**src/rtl/box_filter_sched.sv**
```systemverilog
// Moving-average engine time-shared between N_CH sample streams by a round-robin arbiter,
// with a per-channel clear sequencer that zeroes one window an entry per cycle.
module box_filter_sched #(
    parameter int unsigned N_CH        = 4,
    parameter int unsigned FILTER_SIZE = 4,
    parameter int unsigned DATA_W      = 32
) (
    input  logic                       clk,
    input  logic                       rst,
    input  logic [N_CH-1:0]            req_valid,
    input  logic [N_CH*DATA_W-1:0]     req_data,
    output logic [N_CH-1:0]            req_ready,
    output logic                       out_valid,
    output logic [$clog2(N_CH)-1:0]    out_ch,
    output logic [DATA_W-1:0]          out_data,
    input  logic                       out_ready,
    input  logic                       clr_valid,
    input  logic [$clog2(N_CH)-1:0]    clr_ch,
    output logic                       clr_ready,
    output logic                       clr_done
);

    localparam int unsigned CH_W    = $clog2(N_CH);
    localparam int unsigned LOG2_FS = $clog2(FILTER_SIZE);
    localparam int unsigned SUM_W   = DATA_W + LOG2_FS;
    localparam logic [LOG2_FS-1:0] LAST_IDX = LOG2_FS'(FILTER_SIZE - 1);

    typedef enum logic {
        RUN   = 1'b0,
        CLEAR = 1'b1
    } state_e;

    state_e              state_q, state_d;
    logic [LOG2_FS-1:0]  clr_cnt_q, clr_cnt_d;
    logic [CH_W-1:0]     clr_ch_q, clr_ch_d;
    logic                clr_done_q, clr_done_d;

    logic [DATA_W-1:0]   hist_q [N_CH][FILTER_SIZE];
    logic [SUM_W-1:0]    sum_q  [N_CH];
    logic [LOG2_FS-1:0]  wp_q   [N_CH];
    logic [CH_W-1:0]     rr_q;
    logic                out_valid_q;
    logic [CH_W-1:0]     out_ch_q;
    logic [DATA_W-1:0]   out_data_q;

    logic                grant_found;
    logic [CH_W-1:0]     grant_ch;
    int unsigned         idx;
    logic                slot_free;
    logic                accept;
    logic [DATA_W-1:0]   x_sel;
    logic [DATA_W-1:0]   old_sel;
    logic [SUM_W-1:0]    new_sum;

    // Round-robin search: first valid channel at or after rr_q, wrapping.
    always_comb begin
        grant_found = 1'b0;
        grant_ch    = '0;
        idx         = 0;
        for (int unsigned k = 0; k < N_CH; k++) begin
            idx = 32'(rr_q) + k;
            if (idx >= N_CH) idx = idx - N_CH;
            if (!grant_found && req_valid[CH_W'(idx)]) begin
                grant_found = 1'b1;
                grant_ch    = CH_W'(idx);
            end
        end
    end

    assign slot_free = !out_valid_q || out_ready;
    assign accept    = grant_found && (state_q == RUN) && !clr_valid && slot_free;
    assign req_ready = accept ? (N_CH'(1) << grant_ch) : '0;
    assign clr_ready = (state_q == RUN);

    assign x_sel   = req_data[32'(grant_ch) * DATA_W +: DATA_W];
    assign old_sel = hist_q[grant_ch][wp_q[grant_ch]];
    assign new_sum = sum_q[grant_ch] + SUM_W'(x_sel) - SUM_W'(old_sel);

    always_comb begin
        state_d    = state_q;
        clr_cnt_d  = clr_cnt_q;
        clr_ch_d   = clr_ch_q;
        clr_done_d = 1'b0;
        case (state_q)
            RUN: begin
                if (clr_valid) begin
                    state_d   = CLEAR;
                    clr_cnt_d = '0;
                    clr_ch_d  = clr_ch;
                end
            end
            CLEAR: begin
                if (clr_cnt_q == LAST_IDX) state_d = RUN;
                else clr_cnt_d = LOG2_FS'(clr_cnt_q + 1'b1);
            end
            default: state_d = RUN;
        endcase
        // Registered pulse lands in the final CLEAR cycle.
        clr_done_d = (state_d == CLEAR) && (clr_cnt_d == LAST_IDX);
    end

    always_ff @(posedge clk) begin
        if (rst) begin
            state_q    <= RUN;
            clr_cnt_q  <= '0;
            clr_ch_q   <= '0;
            clr_done_q <= 1'b0;
        end else begin
            state_q    <= state_d;
            clr_cnt_q  <= clr_cnt_d;
            clr_ch_q   <= clr_ch_d;
            clr_done_q <= clr_done_d;
        end
    end

    always_ff @(posedge clk) begin
        if (rst) begin
            for (int unsigned c = 0; c < N_CH; c++) begin
                for (int unsigned e = 0; e < FILTER_SIZE; e++) hist_q[c][e] <= '0;
                sum_q[c] <= '0;
                wp_q[c]  <= '0;
            end
            rr_q        <= '0;
            out_valid_q <= 1'b0;
            out_ch_q    <= '0;
            out_data_q  <= '0;
        end else begin
            if (accept) begin
                hist_q[grant_ch][wp_q[grant_ch]] <= x_sel;
                wp_q[grant_ch]  <= LOG2_FS'(wp_q[grant_ch] + 1'b1);
                sum_q[grant_ch] <= new_sum;
                rr_q        <= (32'(grant_ch) == N_CH - 1) ? '0 : CH_W'(grant_ch + 1'b1);
                out_valid_q <= 1'b1;
                out_ch_q    <= grant_ch;
                out_data_q  <= DATA_W'(new_sum >> LOG2_FS);
            end else if (out_ready) begin
                out_valid_q <= 1'b0;
            end
            // Accepts are blocked in CLEAR, so these writes never collide with a sample update.
            if (state_q == CLEAR) begin
                hist_q[clr_ch_q][clr_cnt_q] <= '0;
                if (clr_cnt_q == '0) begin
                    sum_q[clr_ch_q] <= '0;
                    wp_q[clr_ch_q]  <= '0;
                end
            end
        end
    end

    assign out_valid = out_valid_q;
    assign out_ch    = out_ch_q;
    assign out_data  = out_data_q;
    assign clr_done  = clr_done_q;

endmodule

```
**config.mk**
```make
export PLATFORM = asap7
export DESIGN_NAME = box_filter_sched
export DESIGN_NICKNAME = d
export VERILOG_FILES = /design/src/rtl/box_filter_sched.sv
export SDC_FILE = /design/constraint.sdc
export NUM_CORES = 1
export LEC_CHECK = 0
export ABC_AREA = 1
export CAP_MARGIN = 30
export CELL_PAD_IN_SITES_DETAIL_PLACEMENT = 0
export CELL_PAD_IN_SITES_GLOBAL_PLACEMENT = 2
export CORE_AREA = 1.2 1.2 43.4 26.8
export CORNER = TC
export CTS_BUF_LIST = BUFx8_ASAP7_75t_R
export CTS_CLUSTER_SIZE = 20
export DETAILED_ROUTE_END_ITERATION = 10
export DIE_AREA = 0 0 44.6 28
export DONT_BUFFER_PORTS = 1
export PLACE_DENSITY = 0.94
export SYNTH_ARGS = -nofsm -noshare
export SYNTH_HDL_FRONTEND = slang
export SYNTH_SLANG_ARGS = --single-unit
```
**constraint.sdc**
```tcl
# times in ps, capacitances in fF
create_clock -name clk -period 2100 [get_ports clk]
set_input_delay 0 -clock clk [delete_from_list [all_inputs] [get_ports clk]]
set_output_delay 0 -clock clk [all_outputs]
set_load 2 [all_outputs]
```
==> reports/metrics.cfg, run 1 <==
[die]
fp.coreArea_um2=1069
pin_count=179
initial_core_util_pct=44.72
die_outline_area_um2=1249
die_height_um=28
core.rowCount=94
die_w_um=44.60

[clocking]
clkTransAtPathRegs_ps=18
tritoncts.num_buffers=74
clk_path_buf_depth=3
cts-root-buf=BUFx8
tritoncts=built
cts_resized=0
cts_num_sinks=699
cts_htree_levels=3
insertion_delay_ps=98

[power_and_ir_drop]
irDropWorstVdd_mv=2.545
cellPowerDensity_nw_per_um2=3931
power.sequential.fraction_pct=25.4
switching_fraction_of_total_power_pct=46.39
total_switching_power_w=0.0008948
power.leakage_nw=407.4
combPwrFrac_pct=59.5
clock_power_share_pct=15.1
cellInternalPower_w=0.001034

[routing]
detail_route.wl_per_cell_um=3.443
detailroute.via_count=36299
route.detailed.vias_per_inst=9.639
starting_drc_count_in_detailed_routing=1283
wirelength_um=12970
firstDrtPassIters=4
detail-route-antenna-nets=0
drc_violation_count_after_routing=0

[finish]
finalNonFillerCells=3766
finish.net_count=3646
finish.utilization_pct=45.90
final_common_cell=INVx1
syn2layout_area_growth_pct=2.644
count_of_antenna_diodes_in_the_layout=0
postLayoutCellArea_um2=490.7
fraction_of_final_layout_cells_sized_beyond_drive_strength_1_pct=14.50
multi_input_comb_area_um2=217.5
seqCellArea_um2=203.8
final.fill_count=5214
leading_cell_types_in_the_layout_fill_and_taps_excluded=744 x INVx1, 699 x DFFHQNx1, 567 x AO32x1, 190 x AO22x1, 158 x AO221x1

[timing]
fin_worst_hold_slack_ps=6.269
report.final.setup_viol=0
timing.max_slew.rel_slack_pct=-37.16
period_minus_slack_ps=1322
hold_violations=0
setup_total_negative_slack_ps=0
slew_violations=77
grt_setup_unrepaired=false
worst-slew-pin-transition_ps=438.9
max_frequency_ghz=0.7562
final_min_period_over_clock_period_pct=62.97
final_setup_skew_ps=6.814

[synth]
register_bit_count_reported_by_yosys=699
synth_adder_area_share_pct=1.394
synth_fp_nets=3771
synth-main-ff-cell=DFFHQNx1
area_share_of_and_or_nand_nor_cells_after_synthesis_pct=7.909
yosys-top-cells-area=DFFHQNx1 43%, AO32x1 14%, INVx1 6.5%
avgSynthCellArea_um2=0.1327
yosys_warnings=1
synthXorXnorAreaFrac_pct=1.275
seq_area_frac_synth_pct=42.64
combinational_family_with_the_most_area_after_synthesis=compound AO/OA/AOI/OAI gates
synthesized_area_fraction_occupied_by_ao_oa_aoi_and_oai_cells_pct=34.91
async_flop_share_pct=0
syn-instance-count=3601
post-synth-top-area-cell=DFFHQNx1
synth_cell_type_count=36
syn-cell-area_um2=478.0
synth_top_cell_area_share_pct=42.64

[run_status]
status=finished, violations left
violations_in_the_final_reports=slew limit

[grt]
vias_in_the_first_global_route=30573
groute.usage.overall_pct=12.00
gr-total-overflow=0
grt_start_max_net_pins=129
grt_pass1_wl_um=18780

[setup_path]
timing.critical_path.fanout_max=46
critPathRequiredTime_ps=2176
path_class=register to register
timing.critical_path.arrival_ps=1399
worst_path_largest_cell_delay_ps=131
worst_setup_path_start_kind=register
cpMaxStageDelayCell=NOR2x1
endpoint_kind=register

[flow_run]
maxCapViolCount=0

[placed_design]
post_place_cells=3547
buffer_ports.inserted=0
dpl-instance-area_um2=464.8
gp_congestion=0.5860
hpwl_um=7593

[min_path]
worst_hold_path_type=input port to register

[final cells by class]
| class | instances | area share (%) |
|---|---|---|
| clock buffers | 91 | 3.245 |
| multi-input cells | 1843 | 44.33 |
| inverters | 719 | 6.433 |
| clock inverters | 39 | 0.4041 |
| flip-flops and latches | 699 | 41.54 |
| well taps | 236 | 1.403 |
| repair buffers | 139 | 2.642 |
[metrics by stage]
stage                     total power [W]  setup slack (ps)
after floorplan                  0.001476              1060
after global placement           0.001601             806.7
after detailed placement         0.001605             803.2
after CTS                        0.001905             790.4
after global routing             0.001984             733.4
final                            0.001929             777.6
[metal layers]
layer | part of all wire [%] | global-route usage [%] | routed length, um
M2 | 38 | 31.48 | 4874
M3 | 43 | 21.20 | 5580
M4 | 16 | 4.075 | 2102
M5 | 3.1 | 2.322 | 405
M6 | 0.015 | 0 | 2
M7 | 0 | 0 | 0
[flip-flops by register name, indices dropped and copies added, names as in the netlist]
name	flops
clr_ch_q	2
clr_cnt_q	2
clr_done	1
hist_q	512
out_ch	2
out_data	32
out_valid	1
rr_q	2
state_q	1
sum_q	136
wp_q	8
[worst max-delay path, delay by kind of cell (launching register included)]
kind,cells,cell delay (ps)
adder cells (fa/ha/maj),2,160
flip-flops,1,123
AO/OA/AOI/OAI,17,512
AND/OR/NAND/NOR,9,329
buffers and inverters,4,145
[Yosys cell counts (3+ instances only)]
cell / n
AND2x2: 129
AND3x1: 16
AO21x1: 103
AO221x1: 158
AO22x1: 190
AO32x1: 569
AOI21x1: 78
AOI221x1: 35
AOI22x1: 24
BUFx2: 334
BUFx3: 3
DFFHQNx1: 699
FAx1: 32
INVx1: 715
NAND2x1: 89
NAND2x2: 12
NAND3x1: 5
NOR2x1: 139
NOR2x2: 3
OA211x2: 20
OA21x2: 43
OA22x2: 9
OAI21x1: 94
OAI22x1: 33
OR2x2: 9
OR3x1: 11
XOR2x2: 36
[final timing paths]
kind         slack (ps)             to  cells past startpoint         start
max                 778   sum_q[1][30]                     32       rr_q[0]
min                   6  hist_q[3][47]                      4  req_data[15]
max reg2reg         778   sum_q[1][30]                     32       rr_q[0]
min reg2reg          52   out_data[13]                      1  out_data[13]
[power groups by stage]
stage	registers (W)	clock network (W)	logic [W]
floorplan	0.000502	0	0.000975
global placement	0.000504	0	0.00110
finish	0.000490	0.000292	0.00115
CTS	0.000491	0.000291	0.00112
global route	0.000492	0.000305	0.00119
detailed placement	0.000505	0	0.00110
[logic make-up after synthesis]
kind of cell	after synthesis
buf+inv	1059
flops	699
compound gates	1356
xor+xnor	38
fa+ha+maj	33
simple gates	416
[timing repair]
| action | CTS | global route |
|---|---|---|
| setup buffers | 0 | 0 |
| hold endpoints to repair | 509 | 0 |
| hold buffers | 85 | 0 |
No activity file was read; power rests on OpenSTA's default activity.
==> inputs of run 2 (changes only) <==
- CORE_AREA: 1.2 1.2 43.4 26.8 -> 1.2 1.2 43.9 27.1
- DIE_AREA: 0 0 44.6 28 -> 0 0 45.1 28.3
- PLACE_DENSITY: 0.94 -> 0.92
- clock period: 2100 -> 1281 ps (I/O delays scaled with it)
==> reports/metrics.cfg, run 2 (synthesis gave the netlist of run 1 again) <==
[run_status]
status=finished clean  ; was finished, violations left

[finish]
postLayoutCellArea_um2=491.9  ; was 490.7 um2
largest_register_ff_count=512  ; unchanged
leading_cell_types_in_the_layout_fill_and_taps_excluded=745 x INVx1, 699 x DFFHQNx1, 567 x AO32x1, 190 x AO22x1, 158 x AO221x1  ; was 744 x INVx1, 699 x DFFHQNx1, 567 x AO32x1, 190 x AO22x1, 158 x AO221x1
finish.utilization_pct=45.01  ; was 45.90%
syn2layout_area_growth_pct=2.901  ; was 2.644%
biggest_register=hist_q  ; unchanged
final_common_cell=INVx1  ; unchanged
fraction_of_final_layout_cells_sized_beyond_drive_strength_1_pct=14.93  ; was 14.50%
count_of_antenna_diodes_in_the_layout=0  ; unchanged
finish.net_count=3667  ; was 3646

[timing]
worst-slew-pin-transition_ps=314.8  ; was 438.9 ps
final_min_period_over_clock_period_pct=92.65  ; was 62.97%
setup_total_negative_slack_ps=0  ; unchanged
period_minus_slack_ps=1187  ; was 1322 ps
hold_violations=0  ; unchanged
timing.max_slew.rel_slack_pct=1.610  ; was -37.16%
max_frequency_ghz=0.8426  ; was 0.7562 GHz
slew_violations=0  ; was 77
final_setup_skew_ps=8.919  ; was 6.814 ps
report.final.setup_viol=0  ; unchanged
grt_setup_unrepaired=false  ; unchanged

[grt]
grt_pass1_wl_um=18950  ; was 18780 um
groute.usage.overall_pct=11.93  ; was 12.00%
vias_in_the_first_global_route=30416  ; was 30573
gr-total-overflow=0  ; unchanged
grt_start_max_net_pins=129  ; unchanged

[clocking]
tritoncts=built  ; unchanged
cts-root-buf=BUFx8  ; unchanged
tritoncts.num_buffers=75  ; was 74
clk_path_buf_depth=3  ; unchanged
clkTransAtPathRegs_ps=18  ; about the same
cts_htree_levels=3  ; unchanged
insertion_delay_ps=99  ; was 98 ps
cts_resized=0  ; unchanged
cts_num_sinks=699  ; unchanged

[routing]
detail-route-antenna-nets=0  ; unchanged
wirelength_um=13190  ; was 12970 um
route.detailed.vias_per_inst=9.674  ; was 9.639
detailroute.via_count=36636  ; was 36299
drc_violation_count_after_routing=0  ; unchanged
firstDrtPassIters=6  ; was 4
detail_route.wl_per_cell_um=3.483  ; was 3.443 um
starting_drc_count_in_detailed_routing=1125  ; was 1283

[power_and_ir_drop]
switching_fraction_of_total_power_pct=46.39  ; about the same
irDropWorstVdd_mv=4.179  ; was 2.545 mV
power.sequential.fraction_pct=25.3  ; was 25.4%
total_switching_power_w=0.001473  ; was 0.0008948 W
cellInternalPower_w=0.001702  ; was 0.001034 W
clock_power_share_pct=15.0  ; was 15.1%
power_total_w=0.003175  ; was 0.001929 W
combPwrFrac_pct=59.7  ; was 59.5%
power.leakage_nw=408.2  ; was 407.4 nW
cellPowerDensity_nw_per_um2=6455  ; was 3931 nW/um2

[setup_path]
timing.critical_path.buf_inv=8  ; was 4
reg2reg_slack_ps=94  ; was 778 ps
timing.critical_path.fanout_max=99  ; was 46
cpMaxStageDelayCell=DFFHQNx1  ; was NOR2x1
path_class=register to register  ; unchanged
endpoint_kind=register  ; unchanged
worst_path_largest_cell_delay_ps=105  ; was 131 ps
worstReg2RegEnd=sum_q[0][26]  ; was sum_q[1][30]
r2r-start=rr_q[0]  ; unchanged
timing.critical_path.arrival_ps=1261  ; was 1399 ps
critPathRequiredTime_ps=1356  ; was 2176 ps
worst_setup_path_start_kind=register  ; unchanged
cpLargestDelayFamily=compound AO/OA/AOI/OAI gates  ; unchanged
ff2ff_path_depth=30  ; was 32

[die]
initial_core_util_pct=43.74  ; was 44.72%
fp.coreArea_um2=1093  ; was 1069 um2
core.rowCount=95  ; was 94
die_height_um=28.30  ; was 28 um
die_outline_area_um2=1276  ; was 1249 um2
pin_count=179  ; unchanged
die_w_um=45.10  ; was 44.60 um

[placed_design]
gp_congestion=0.5928  ; was 0.5860
buffer_ports.inserted=0  ; unchanged
hpwl_um=7765  ; was 7593 um
dpl-instance-area_um2=465.8  ; was 464.8 um2

[min_path]
worst_hold_path_type=input port to register  ; unchanged
worstHoldEndpoint=out_ch[1]  ; was hist_q[3][47]
hp-start=req_valid[3]  ; was req_data[15]
holdPathStages=6  ; was 4

[flow_run]
maxCapViolCount=0  ; unchanged

run 2: cell count changes in the layout (fill, tap and decap cells not counted), moves of 2 or more:
cell	delta
INVx2	+2
BUFx6f	+5
INVx3	-5
BUFx2	+8
BUFx24	-2
BUFx3	+8
run 2: stage by stage:
step	cells	setup slack [ps]	hold slack, ps
after floorplan	3601	240.7	18.30
after global placement	3555	102.0	19.55
after detailed placement	3556	95.63	19.69
after CTS	3778	76.38	1.101
after global routing	3787	74.52	4.238
final	3787	94.14	8.026
run 2: worst min-delay path, cell delays in order:
cell	delay, ps
BUFx2	20
NAND2x1	17
AOI21x1	16
AOI21x1	13
OAI21x1	25
AO22x1	28
run 2: area by class of cell:
class,count,area (um2)
Timing Repair Buffer,159,14.30
Sequential cell,699,203.8
Inverter,719,31.57
Tap cell,238,6.940
Clock inverter,39,1.983
Clock buffer,90,15.75
Fill cell,5276,601.0
Multi-Input combinational cell,1843,217.5
run 2: layer usage:
metal	vias to the layer above	wire length [um]	global-route usage, %
M7	-	0	0
M6	0	2	0
M5	4	360	1.872
M4	347	2142	3.982
M3	3345	5672	21.15
M2	20224	5014	31.63
M1	12716	-	-
run 2: worst max path at each step:
stage | from | endpoint | slack [ps] | cells past startpoint
floorplan | rr_q[0] | sum_q[3][26] | 241 | 36
global placement | rr_q[0] | sum_q[3][30] | 102 | 31
detailed placement | rr_q[0] | sum_q[3][30] | 96 | 31
CTS | rr_q[0] | sum_q[0][30] | 76 | 32
global route | rr_q[0] | sum_q[0][26] | 75 | 30
finish | rr_q[0] | sum_q[0][26] | 94 | 30
run 2: repair_timing:
| item | CTS | global route |
|---|---|---|
| setup buffers | 0 | 7 |
| endpoints found under the setup margin | 0 | 1 |
| hold buffers | 93 | 0 |
| hold endpoints to repair | 533 | 0 |
run 2: power by group through the flow:
stage | Clock, W | Sequential [W] | Combinational (W)
5_1_grt | 0.000498 | 0.000806 | 0.00197
6_report | 0.000476 | 0.000804 | 0.00190
4_1_cts | 0.000474 | 0.000804 | 0.00186
3_5_place_dp | 0 | 0.000827 | 0.00182
3_3_place_gp | 0 | 0.000826 | 0.00181
2_1_floorplan | 0 | 0.000822 | 0.00160
==> inputs of run 3 (changes only) <==
- CELL_PAD_IN_SITES_DETAIL_PLACEMENT: 0 -> 1
==> reports/metrics.cfg, run 3 (synthesis gave the netlist of run 1 again) <==
[run_status]
status=finished, violations left  ; was finished clean
violations_in_the_final_reports=slew limit

[finish]
finish.net_count=3658  ; was 3667
finish.utilization_pct=44.97  ; was 45.01%
syn2layout_area_growth_pct=2.815  ; was 2.901%
final_common_cell=INVx1  ; unchanged
leading_cell_types_in_the_layout_fill_and_taps_excluded=744 x INVx1, 699 x DFFHQNx1, 567 x AO32x1, 190 x AO22x1, 158 x AO221x1  ; was 745 x INVx1, 699 x DFFHQNx1, 567 x AO32x1, 190 x AO22x1, 158 x AO221x1
postLayoutCellArea_um2=491.5  ; was 491.9 um2
count_of_antenna_diodes_in_the_layout=0  ; unchanged
fraction_of_final_layout_cells_sized_beyond_drive_strength_1_pct=14.82  ; was 14.93%
biggest_register=hist_q  ; unchanged
final.fill_count=6478  ; was 5276
largest_register_ff_count=512  ; unchanged

[routing]
starting_drc_count_in_detailed_routing=996  ; was 1125
firstDrtPassIters=5  ; was 6
route.detailed.vias_per_inst=9.841  ; was 9.674
drc_violation_count_after_routing=0  ; unchanged
detailroute.via_count=37207  ; was 36636
detail_route.wl_per_cell_um=3.618  ; was 3.483 um
wirelength_um=13680  ; was 13190 um
detail-route-antenna-nets=0  ; unchanged

[power_and_ir_drop]
power.sequential.fraction_pct=25.3  ; about the same
switching_fraction_of_total_power_pct=46.76  ; was 46.39%
total_switching_power_w=0.001489  ; was 0.001473 W
power.leakage_nw=407.4  ; was 408.2 nW
cellInternalPower_w=0.001695  ; was 0.001702 W
cellPowerDensity_nw_per_um2=6478  ; was 6455 nW/um2
clock_power_share_pct=15.0  ; about the same
combPwrFrac_pct=59.8  ; was 59.7%
irDropWorstVdd_mv=4.158  ; was 4.179 mV

[grt]
grt_start_max_net_pins=129  ; unchanged
gr-total-overflow=0  ; unchanged
groute.usage.overall_pct=12.39  ; was 11.93%
grt_pass1_wl_um=19780  ; was 18950 um
vias_in_the_first_global_route=32511  ; was 30416

[placed_design]
buffer_ports.inserted=0  ; unchanged
gp_congestion=0.5928  ; unchanged
hpwl_um=8160  ; was 7765 um
dpl-instance-area_um2=465.8  ; unchanged

[setup_path]
worst_path_largest_cell_delay_ps=112  ; was 105 ps
timing.critical_path.arrival_ps=1329  ; was 1261 ps
worst_setup_path_start_kind=register  ; unchanged
crit_path_frequent_cell=NOR2x1
cpLargestDelayFamily=compound AO/OA/AOI/OAI gates  ; unchanged
critPathRequiredTime_ps=1356  ; about the same
timing.critical_path.fanout_max=99  ; unchanged
timing.critical_path.buf_inv=6  ; was 8
cpMaxStageDelayCell=DFFHQNx1  ; unchanged
endpoint_kind=register  ; unchanged
path_class=register to register  ; unchanged

[timing]
slew_violations=15  ; was 0
fin_worst_hold_slack_ps=6.774  ; was 8.026 ps
setup_total_negative_slack_ps=0  ; unchanged
hold_violations=0  ; unchanged
max_frequency_ghz=0.7977  ; was 0.8426 GHz
worst-slew-pin-transition_ps=324.3  ; was 314.8 ps
timing.max_slew.rel_slack_pct=-1.333  ; was 1.610%
period_minus_slack_ps=1254  ; was 1187 ps
report.final.setup_viol=0  ; unchanged
grt_setup_unrepaired=false  ; unchanged
final_setup_skew_ps=7.224  ; was 8.919 ps
final_min_period_over_clock_period_pct=97.86  ; was 92.65%

[clocking]
cts_resized=0  ; unchanged
tritoncts=built  ; unchanged
cts-root-buf=BUFx8  ; unchanged
clkTransAtPathRegs_ps=16  ; was 18 ps
cts_num_sinks=699  ; unchanged
clk_path_buf_depth=3  ; unchanged
insertion_delay_ps=99  ; about the same
cts_htree_levels=3  ; unchanged
tritoncts.num_buffers=75  ; unchanged

[die]
die_height_um=28.30  ; unchanged
pin_count=179  ; unchanged
die_w_um=45.10  ; unchanged
fp.coreArea_um2=1093  ; unchanged
initial_core_util_pct=43.74  ; unchanged
core.rowCount=95  ; unchanged
die_outline_area_um2=1276  ; unchanged

[flow_run]
maxCapViolCount=0  ; unchanged

[min_path]
worst_hold_path_type=input port to register  ; unchanged

run 3: changes by cell type in the layout (fill, tap and decap cells not counted), sizes merged:
cell	before	now
INV	758	761
BUF	249	239
CKINVDC	0	1
run 3: final timing paths:
| path | start | endpoint | slack [ps] | depth (start not counted) |
|---|---|---|---|---|
| setup / recovery | rr_q[0] | sum_q[2][26] | 27 | 29 |
| hold reg to reg | out_data[27] | out_data[27] | 52 | 1 |
| hold / removal | req_valid[0] | out_ch[0] | 7 | 5 |
| setup reg to reg | rr_q[0] | sum_q[2][26] | 27 | 29 |
run 3: cell type report:
class / instances / area (um2) / share of cell area [%]
flip-flops and latches: 699 / 203.8 / 41.47
multi-input cells: 1843 / 217.5 / 44.26
clock buffers: 89 / 15.57 / 3.168
clock inverters: 43 / 2.566 / 0.5221
repair buffers: 150 / 13.49 / 2.744
well taps: 238 / 6.940 / 1.412
inverters: 719 / 31.57 / 6.423
run 3: tightest hold or removal path, cell delays in order:
cell     delay, ps
NAND2x1         13
AOI21x1         21
NOR3x1          20
NAND2x2         29
AO32x1          33
run 3: metal layers:
| metal | track usage, % | vias to the layer above | wire length (um) |
|---|---|---|---|
| M4 | 4.055 | 394 | 2141 |
| M7 | 0 | - | 0 |
| M2 | 32.06 | 20810 | 5193 |
| M6 | 0.06162 | 0 | 12 |
| M1 | - | 12701 | - |
| M5 | 2.109 | 9 | 390 |
| M3 | 22.53 | 3293 | 5943 |
run 3: stage by stage:
| step | power (W) | instances | worst slack (ps) |
|---|---|---|---|
| final | 0.003184 | 3781 | 27.40 |
| after floorplan | 0.002420 | 3601 | 240.7 |
| after global routing | 0.003277 | 3781 | 13.34 |
| after CTS | 0.003151 | 3779 | 69.07 |
| after detailed placement | 0.002660 | 3556 | 88.76 |
| after global placement | 0.002641 | 3555 | 102.0 |
run 3: power by group through the flow:
| stage | Sequential, W | Clock (W) | Combinational [W] |
|---|---|---|---|
| final | 0.000804 | 0.000477 | 0.00190 |
| after global routing | 0.000807 | 0.000498 | 0.00197 |
| after CTS | 0.000805 | 0.000475 | 0.00187 |
| after detailed placement | 0.000827 | 0 | 0.00183 |
| after global placement | 0.000826 | 0 | 0.00181 |
| after floorplan | 0.000822 | 0 | 0.00160 |
run 3: timing repair:
action | in CTS | in global routing
setup buffers | 0 | 0
hold endpoints to repair | 543 | 0
hold buffers | 91 | 0
